$ cat config.mk
export PLATFORM = ihp-sg13g2
export DESIGN_NAME = bypass_select_ctrl
export DESIGN_NICKNAME = d
export VERILOG_FILES = /design/src/rtl/bypass_select_ctrl.sv
export SDC_FILE = /design/constraint.sdc
export NUM_CORES = 1
export LEC_CHECK = 0
export BUFFER_PORTS_ARGS = -buffer_cell sg13g2_buf_2
export CAP_MARGIN = 40
export CORE_MARGIN = 30
export CORE_UTILIZATION = 61
export DETAILED_ROUTE_END_ITERATION = 8
export PLACE_DENSITY = 0.89
export SLEW_MARGIN = 20
export SYNTH_ARGS = -nofsm -noshare
export SYNTH_HDL_FRONTEND = slang
export SYNTH_SLANG_ARGS = --single-unit
export TNS_END_PERCENT = 1
$ cat constraint.sdc
create_clock -name clk -period 2.44 [get_ports clk]
set_input_delay 0.244 -clock clk [delete_from_list [all_inputs] [get_ports clk]]
set_output_delay 0.244 -clock clk [all_outputs]
set_load 0.03 [all_outputs]
$ cat src/rtl/bypass_select_ctrl.sv
// Per-operand bypass select from a shadow producer pipeline (INT EX->WB, MEM MA->WB); select is combinational.
// Producers appear one cycle after presentation and leave after WB; stall holds all state, clear drops producers.
module bypass_select_ctrl #(
   parameter int INT_LANES = 2,
   parameter int MEM_LANES = 2,
   parameter int CONSUMERS = 6,
   parameter int PREG_W    = 7,
   parameter int LANE_W    = 1,
   parameter int CNT_W     = 32
) (
   input  logic                          clk,
   input  logic                          rst,
   input  logic                          stall,
   input  logic                          clear,
   input  logic [INT_LANES-1:0]          int_dst_valid,
   input  logic [INT_LANES*PREG_W-1:0]   int_dst_preg,
   input  logic [MEM_LANES-1:0]          mem_dst_valid,
   input  logic [MEM_LANES*PREG_W-1:0]   mem_dst_preg,
   input  logic [CONSUMERS-1:0]          src_valid,
   input  logic [CONSUMERS*PREG_W-1:0]   src_preg,
   output logic [CONSUMERS-1:0]          sel_hit,
   output logic [CONSUMERS*2-1:0]        sel_stg,
   output logic [CONSUMERS*LANE_W-1:0]   sel_lane,
   output logic [CNT_W-1:0]              hit_count
);

   localparam logic [1:0] STG_INT_EX = 2'd0;
   localparam logic [1:0] STG_INT_WB = 2'd1;
   localparam logic [1:0] STG_MEM_MA = 2'd2;
   localparam logic [1:0] STG_MEM_WB = 2'd3;

   logic [INT_LANES-1:0]             iex_v, iwb_v;
   logic [INT_LANES-1:0][PREG_W-1:0] iex_t, iwb_t;
   logic [MEM_LANES-1:0]             mma_v, mwb_v;
   logic [MEM_LANES-1:0][PREG_W-1:0] mma_t, mwb_t;
   logic [PREG_W-1:0]                src_tag;
   logic [CNT_W:0]                   hit_sum;

   // Tags need no reset: they are only ever qualified by their valid bit.
   always_ff @(posedge clk) begin
      if (rst || clear) begin
         iex_v <= '0;
         iwb_v <= '0;
         mma_v <= '0;
         mwb_v <= '0;
      end else if (!stall) begin
         iex_v <= int_dst_valid;
         iex_t <= int_dst_preg;
         iwb_v <= iex_v;
         iwb_t <= iex_t;
         mma_v <= mem_dst_valid;
         mma_t <= mem_dst_preg;
         mwb_v <= mma_v;
         mwb_t <= mma_t;
      end
   end

   // Candidates are scanned lowest priority first so the last match written wins.
   always_comb begin
      sel_hit  = '0;
      sel_stg  = '0;
      sel_lane = '0;
      src_tag  = '0;
      for (int c = 0; c < CONSUMERS; c++) begin
         src_tag = src_preg[c*PREG_W +: PREG_W];
         if (src_valid[c]) begin
            for (int i = MEM_LANES-1; i >= 0; i--) begin
               if (mwb_v[i] && mwb_t[i] == src_tag) begin
                  sel_hit[c]                   = 1'b1;
                  sel_stg[c*2 +: 2]            = STG_MEM_WB;
                  sel_lane[c*LANE_W +: LANE_W] = LANE_W'(i);
               end
            end
            for (int i = INT_LANES-1; i >= 0; i--) begin
               if (iwb_v[i] && iwb_t[i] == src_tag) begin
                  sel_hit[c]                   = 1'b1;
                  sel_stg[c*2 +: 2]            = STG_INT_WB;
                  sel_lane[c*LANE_W +: LANE_W] = LANE_W'(i);
               end
            end
            for (int i = MEM_LANES-1; i >= 0; i--) begin
               if (mma_v[i] && mma_t[i] == src_tag) begin
                  sel_hit[c]                   = 1'b1;
                  sel_stg[c*2 +: 2]            = STG_MEM_MA;
                  sel_lane[c*LANE_W +: LANE_W] = LANE_W'(i);
               end
            end
            for (int i = INT_LANES-1; i >= 0; i--) begin
               if (iex_v[i] && iex_t[i] == src_tag) begin
                  sel_hit[c]                   = 1'b1;
                  sel_stg[c*2 +: 2]            = STG_INT_EX;
                  sel_lane[c*LANE_W +: LANE_W] = LANE_W'(i);
               end
            end
         end
      end
   end

   always_comb begin
      hit_sum = {1'b0, hit_count};
      for (int c = 0; c < CONSUMERS; c++) begin
         hit_sum = hit_sum + (CNT_W+1)'(sel_hit[c]);
      end
   end

   // Carry out of the widened sum means the counter would wrap: pin it at all-ones.
   always_ff @(posedge clk) begin
      if (rst) begin
         hit_count <= '0;
      end else if (!stall && !clear) begin
         hit_count <= hit_sum[CNT_W] ? {CNT_W{1'b1}} : hit_sum[CNT_W-1:0];
      end
   end

endmodule

==> results of run 1 <==
worst min path at each step:
stage / startpoint / end / slack, ps / cells past startpoint
2_1_floorplan: mwb_v[0] / mwb_v[0] / 270 / 2
3_3_place_gp: mwb_v[0] / mwb_v[0] / 280 / 2
3_5_place_dp: mwb_v[0] / mwb_v[0] / 300 / 2
4_1_cts: int_dst_valid[1] / iex_v[1] / 100 / 3
5_1_grt: int_dst_valid[1] / iex_v[1] / 90 / 3
6_report: mem_dst_valid[0] / mma_v[0] / 130 / 3
cell type report:
| type | count | area [sq um] |
|---|---|---|
| inverter | 28 | 156 |
| clock buffer | 17 | 749 |
| sequential | 96 | 4800 |
| fill | 1285 | 9190 |
| multi-input combinational | 887 | 11300 |
| timing repair buffer | 279 | 2450 |
| tie | 96 | 697 |
what timing repair did:
action                                 4_1_cts  5_1_grt
resized for setup                           35       60
pin swaps                                    5       31
setup endpoints to repair                   31       32
setup buffers                                5       36
endpoints found under the hold margin        0        0
layer usage:
layer | global-route usage | vias up | part of all wire
Metal2 | 0.279 | 4437 | 0.46
Metal4 | 0.0163 | 46 | 0.14
Metal5 | 0 | - | 0.0038
Metal3 | 0.163 | 905 | 0.40
Metal1 | - | 4416 | -
through the flow:
step	hold slack [ps]	setup TNS, ps	area [sq um]	setup slack [ps]	util
5_1_grt	91.8	-5560	20200	-224	0.687
6_report	127	-2030	20200	-101	0.687
2_1_floorplan	273	0	19000	350	-
3_3_place_gp	283	0	18600	15.1	0.633
3_5_place_dp	296	-758	18600	-66.2	0.633
4_1_cts	100	0	19500	0.556	0.663
cells by family after synthesis:
logic type                count (synthesis)  share of synthesized area
muxes                                    56                     0.0558
DFF                                      96                      0.257
xor gates and xnor gates                342                      0.272
AOI/OAI and AO/OA                       134                     0.0762
other                                     1                   0.000397
and+or+nand+nor                         355                      0.200
buffers and inverters                   170                      0.139
placed cells by master, fill, tap and decap left out, drive strengths merged:
| cell type | netlist | routed |
|---|---|---|
| xnor2 | 122 | 122 |
| nor2b | 18 | 18 |
| or4 | 16 | 16 |
| mux2 | 56 | 56 |
| a221oi | 14 | 14 |
| and4 | 45 | 45 |
| xor2 | 220 | 220 |
| or2 | 2 | 2 |
| buf | 141 | 296 |
| nor3 | 24 | 24 |
| dfrbpq | 96 | 96 |
| nor2 | 18 | 18 |
| and3 | 6 | 6 |
| nand3 | 34 | 34 |
| nand2 | 70 | 70 |
| and2 | 23 | 23 |
| a21o | 8 | 8 |
| nand4 | 19 | 19 |
| nor4 | 58 | 58 |
| a22oi | 37 | 37 |
| nand3b | 1 | 1 |
| o21ai | 32 | 32 |
| tiehi | 1 | 96 |
| nand2b | 17 | 17 |
| a21oi | 43 | 43 |
| inv | 28 | 28 |
| or3 | 4 | 4 |
power by group through the flow:
stage | Clock [mW] | Sequential (mW) | Combinational (mW)
after floorplan | 0 | 2.51 | 1.76
after global placement | 0 | 2.90 | 1.25
after detailed placement | 0 | 2.91 | 1.33
after CTS | 1.49 | 2.94 | 1.35
after global routing | 1.55 | 2.99 | 1.66
final | 1.48 | 2.98 | 1.58
flip-flops by register name (all words and copies together) (netlist names):
register   count
hit_count     32
mwb_v          2
mwb_t         14
iwb_v          2
iwb_t         14
mma_v          2
iex_v          2
mma_t         14
iex_t         14
tightest hold or removal path, stage by stage:
cell	delay, ps
buf_2	60
nand2b_1	30
a21oi_1	60
==> key figures, run 1 <==
Synth
  – Synthesized netlist cell count: roughly 1200
  – Area contributors post-synth: dfrbpq_1 (26%), xor2_1 (17%), xnor2_1 (9.7%), buf_8 (6.8%), mux2_1 (5.4%)
  – Synthesized cell area: roughly 18000 sq um
  – Post-synth top area share: 0.257
  – Mean Syn Cell Area: ~16 sq um
  – Synth unique cells: 40
  – Syn. warnings: 1
  – Register area share after synthesis: 0.257
  – Top cells by count, synth: xor2_1 (220), xnor2_1 (122), dfrbpq_1 (96), nand2_1 (66)
  – Most common cell in the netlist: xor2_1
  – Post-synth top area cell: dfrbpq_1
  – Top FF cell, synth: dfrbpq_1
  – #FFs+latches synth: 96

Drt
  – First drt pass iteration count: 5
  – Antenna viol nets, final: 0
  – Vias: 9804
  – Wire length on Metal3: a little under 20000 um
  – Drc violations: 0
  – Routed Metal4 length: around 7100 um
  – WL/cell: 35.7 um
  – Initial detailed-routing violation count: 798
  – Drt via density: approximately 7
  – Metal2 WL: 23000 um
  – Final wirelength: about 50000 um

STA
  – RSZ-0062 raised after global routing: yes
  – Setup WS post-layout: -101 ps
  – Max Clock Skew: roughly 4.7 ps
  – Tcrit/Tclk final: 1.04
  – Worst slew pin tran: roughly 700 ps
  – Post-route minimum period: 2540 ps
  – Final Max Tran Viols: 0
  – Worst rel slew slack: 0.714
  – Max-fanout violation count: 1
  – Final setup vio count: 29
  – Hold Fails Final Rpt: 0
  – F_max: 394 MHz

CTS
  – Root Buffer: buf_8
  – CTS Buf Count: 17
  – Clock slew at reported path FFs: 30 ps
  – CTS tree: done
  – CTS hold repair buffers: 0
  – Clk sinks: 96
  – Clock Tree Buf Depth: 2
  – CTS HTree Levels: 4
  – Clock Latency Late Sink: between 300 and 400 ps

Floorplan
  – Core Area: 29400 sq um
  – Core Rows: between 40 and 50
  – Die height: 233 um
  – Die width: about 230 um
  – Starting Density: 0.622
  – Die area: between 50000 and 60000 sq um
  – TAP cells: 0
  – I/O pin cnt: 140

Setup path
  – Cell Chain, Critical Path: xor2_1, nor4_1, a22oi_1, nand4_1, buf_4, nand2_2, buf_1, nand2_1, nand4_1, a21o_1, a21oi_2, nand3_1, buf_2, nand3_1
  – R2R Path End: hit_count[20]
  – Critical Path Fanout Max: 8
  – Critical Path End Type: register
  – Crit path from: mwb_t[6]
  – Buffers & Inverters on Critical Path: 3
  – Crit Path Category: reg2reg
  – RR Startpoint: mwb_t[6]
  – Worst reg2reg path depth: 14
  – R2r setup slk: -100 ps
  – Worst Setup Start Kind: register
  – Critical Path AT: roughly 2700 ps
  – Levels on crit path: 14
  – Crit path to: hit_count[20]
  – Delay-heaviest family, CP: simple AND/OR/NAND/NOR gates
  – Critical-path top delay cell: nor4_1
  – Req. time, crit path: roughly 2600 ps
  – Worst path max stage delay: approximately 380 ps

Hold path
  – Worst hold path class: in2reg

Power and ir drop
  – Clock Power Share: 0.245
  – Total leakage power: around 730 nW
  – Power Total: 6.05 mW
  – Power Internal: 4.28 mW
  – Peak supply drop: just under 30 mV
  – NetSw: roughly 1.8 mW
  – Switching Share: 0.292
  – Gate power share: 0.262
  – Reg power frac: 0.493
  – Pwr/cell area: ~300 nW/um^2

Place
  – Cell Count Post-Placement: approximately 1300
  – Port-buffer cells: ~140
  – Routability Congestion: ~0.59
  – Hpwl dp: about 37000 um

GRT
  – First-pass GRT wire length: ~68000 um
  – Initial antenna violation count: 0
  – Grt total ovfl: 0
  – Vias in the first global route: slightly below 9000
  – Total GRT Usage: 0.111
  – Largest net degree at the start of global routing: 17

Cells and area
  – Final non-filler cell total: around 1400
  – Nets: approximately 1500
  – Layout cell share with drive strength beyond 1: 0.210
  – Area Overhead vs Synth: 10.6%
  – N_diodes: 0

Status
  – Outcome: complete, but fails checks
  – Failing checks: max-fanout violations, negative setup slack

Run
  – Max-cap violations: 0
Note: power is estimated with default switching activity, not from simulation.
==> inputs of run 2 (changes only) <==
- CORE_UTILIZATION: 61 -> 62
- CTS_BUF_LIST: default -> sg13g2_buf_4 sg13g2_buf_8
- PLACE_DENSITY: 0.89 -> 0.81
- TNS_END_PERCENT: 1 -> default
==> run 2 against run 1 <==
- the run ends with max-fanout violations unresolved
- count of clock-buffer cells in the layout unchanged
- final cell count up 0.64%
- utilization up 0.33 points
- via count down 5.1%
- flip-flop and latch count unchanged
- register-to-register slack better by 200 ps
- critical path depth up 1
- global-route usage down 0.30 points
- wire length down 8.6%
==> key figures, run 2 (synthesized netlist as in run 1, its figures left out) <==
CTS
  – CTS HTree Levels: 4 (unchanged)
  – Root Buffer: buf_8 (unchanged)
  – CTS tree: done (unchanged)
  – Clk sinks: 96 (unchanged)
  – Clock slew at reported path FFs: 30 ps (about the same)
  – CTS Buf Count: 17 (unchanged)
  – Clock Latency Late Sink: 240 ps (was 310 ps)
  – Clock Tree Buf Depth: 2 (unchanged)

Power and ir drop
  – Pwr/cell area: 273 nW/um^2 (was 299 nW/um^2)
  – Power Internal: 3.91 mW (was 4.28 mW)
  – Total leakage power: 691 nW (was 727 nW)
  – Peak supply drop: 3.04 mV (was 29.1 mV)
  – NetSw: 1.58 mW (was 1.76 mW)
  – Clock Power Share: 0.167 (was 0.245)
  – Reg power frac: 0.508 (was 0.493)
  – Power Total: 5.49 mW (was 6.05 mW)
  – Gate power share: 0.324 (was 0.262)
  – Switching Share: 0.288 (was 0.292)

GRT
  – Total GRT Usage: 0.108 (was 0.111)
  – Initial antenna violation count: 0 (unchanged)
  – Metal4 Usage GRT: 0.00346 (was 0.0163)
  – First-pass GRT wire length: 66300 um (was 68200 um)
  – Busiest grt layer: Metal2 (unchanged)
  – GR Util Metal3: 0.169 (was 0.163)
  – Metal2 Usage GRT: 0.271 (was 0.279)
  – Vias in the first global route: 8757 (was 8785)
  – Largest net degree at the start of global routing: 17 (unchanged)
  – Grt total ovfl: 0 (unchanged)

Drt
  – Initial detailed-routing violation count: 738 (was 798)
  – WL/cell: 32.4 um (was 35.7 um)
  – Vias: 9308 (was 9804)
  – Metal2 WL: 22200 um (was 23000 um)
  – Wire length on Metal3: 19800 um (was 19900 um)
  – Antenna viol nets, final: 0 (unchanged)
  – Drc violations: 0 (unchanged)
  – First drt pass iteration count: 5 (unchanged)
  – Routed Metal4 length: 3680 um (was 7080 um)
  – Drt via density: 6.59 (was 6.99)
  – Final wirelength: 45800 um (was 50100 um)

Cells and area
  – Most common cell after layout, fill and taps aside: xor2_1 (unchanged)
  – Nets: 1498 (was 1489)
  – Most frequent cells in the layout: xor2_1 (220), buf_2 (158), xnor2_1 (122), tiehi (96), buf_1 (89) (was xor2_1 (220), buf_2 (158), xnor2_1 (122), buf_1 (108), tiehi (96))
  – Layout cell share with drive strength beyond 1: 0.207 (was 0.210)
  – Most flops, register: hit_count (unchanged)
  – Area of the multi-input gates: 11300 sq um (about the same)
  – Largest register FFs: 32 (unchanged)
  – Area Overhead vs Synth: 10.2% (was 10.6%)
  – Fillers: 1387 (was 1285)
  – N_diodes: 0 (unchanged)
  – Register area: 4760 sq um (was 4800 sq um)

STA
  – Worst slew pin tran: 308 ps (was 718 ps)
  – Final setup vio count: 0 (was 29)
  – Worst rel slew slack: 0.877 (was 0.714)
  – Max Clock Skew: 8.20 ps (was 4.65 ps)
  – Final Max Tran Viols: 0 (unchanged)
  – Post-route minimum period: 2340 ps (was 2540 ps)
  – Max-fanout violation count: 1 (unchanged)
  – Setup_tns: 0 ps (was -2030 ps)
  – Tcrit/Tclk final: 0.958 (was 1.04)
  – Setup WS post-layout: 104 ps (was -101 ps)
  – F_max: 428 MHz (was 394 MHz)
  – Hold Fails Final Rpt: 0 (unchanged)

Setup path
  – Critical Path Fanout Max: 7 (was 8)
  – Req. time, crit path: 2520 ps (was 2630 ps)
  – Critical Path End Type: register (unchanged)
  – Critical Path AT: 2420 ps (was 2730 ps)
  – Crit Path Category: reg2reg (unchanged)
  – Worst Setup Start Kind: register (unchanged)

Floorplan
  – Starting Density: 0.627 (was 0.622)
  – TAP cells: 0 (unchanged)
  – Die height: 232 um (was 233 um)
  – Core Area: 29100 sq um (was 29400 sq um)
  – Die area: 53700 sq um (was 54300 sq um)
  – Core Rows: 45 (unchanged)
  – Die width: 232 um (was 233 um)
  – I/O pin cnt: 140 (unchanged)

Hold path
  – Worst hold path class: in2reg (unchanged)

Place
  – Port-buffer cells: 139 (unchanged)
  – Dpl ws: -134 ps (was -66.2 ps)
  – Routability Congestion: 0.545 (was 0.586)
  – Hpwl dp: 36400 um (was 37100 um)

Run
  – Max-cap violations: 0 (unchanged)

Status
  – Failing checks: max-fanout violations (was max-fanout violations, negative setup slack)
  – Outcome: complete, but fails checks (unchanged)
==> run 2: changes by cell type in the layout (fill, tap and decap cells not counted), sizes merged <==
cell	change
buf	+9
==> run 2: through the flow <==
stage                      util  cell area [sq um]  instances  hold slack (ps)
final                     0.691              20100       1412              188
after global routing      0.691              20100       1412              145
after CTS                 0.671              19600       1385              164
after detailed placement  0.657              19100       1367              301
after floorplan               -              19000       1249              273
after global placement    0.657              19100       1367              284
==> run 2: cell type report <==
class,count,share of cell area
inverters,28,0.00775
tie cells,96,0.0346
multi-input cells,887,0.559
repair buffers,288,0.142
clock buffers,17,0.0199
flip-flops and latches,96,0.237
==> run 2: power groups by stage <==
stage / sequential (mW) / clock, mW / combinational [mW]
floorplan: 2.51 / 0 / 1.76
global placement: 2.75 / 0 / 1.58
detailed placement: 2.76 / 0 / 1.64
CTS: 2.75 / 0.926 / 1.65
global route: 2.81 / 0.984 / 1.89
finish: 2.79 / 0.919 / 1.78
==> run 2: final timing paths <==
check / start / slack [ps] / cells past startpoint / endpoint
max: mwb_t[11] / 100 / 15 / hit_count[23]
max reg2reg: mwb_t[11] / 100 / 15 / hit_count[23]
min: int_dst_valid[0] / 190 / 3 / iex_v[0]
min reg2reg: mwb_v[0] / 310 / 2 / mwb_v[0]
==> run 2: what timing repair did <==
| item | 4_1_cts | 5_1_grt |
|---|---|---|
| setup buffers | 1 | 27 |
| pin swaps | 1 | 19 |
| setup endpoints to repair | 11 | 30 |
| gates resized for setup | 7 | 64 |
| hold buffers | 0 | 0 |
==> run 2: critical path, stage by stage (launching register included) <==
cell      delay, ps
dfrbpq_1        250
buf_8           120
xnor2_1          90
and4_1          190
a22oi_1         130
nand4_1         110
buf_2           130
nand4_1         150
buf_1           110
nand2_2          50
nand4_1         140
a21o_1          160
a21oi_2         130
buf_2           130
nand3_1          80
a221oi_1        190
==> run 2: per-layer routing <==
metal   part of all wire  up-vias
Metal5            0.0022        -
Metal4             0.080       17
Metal3              0.43      609
Metal2              0.48     4250
Metal1                 -     4432
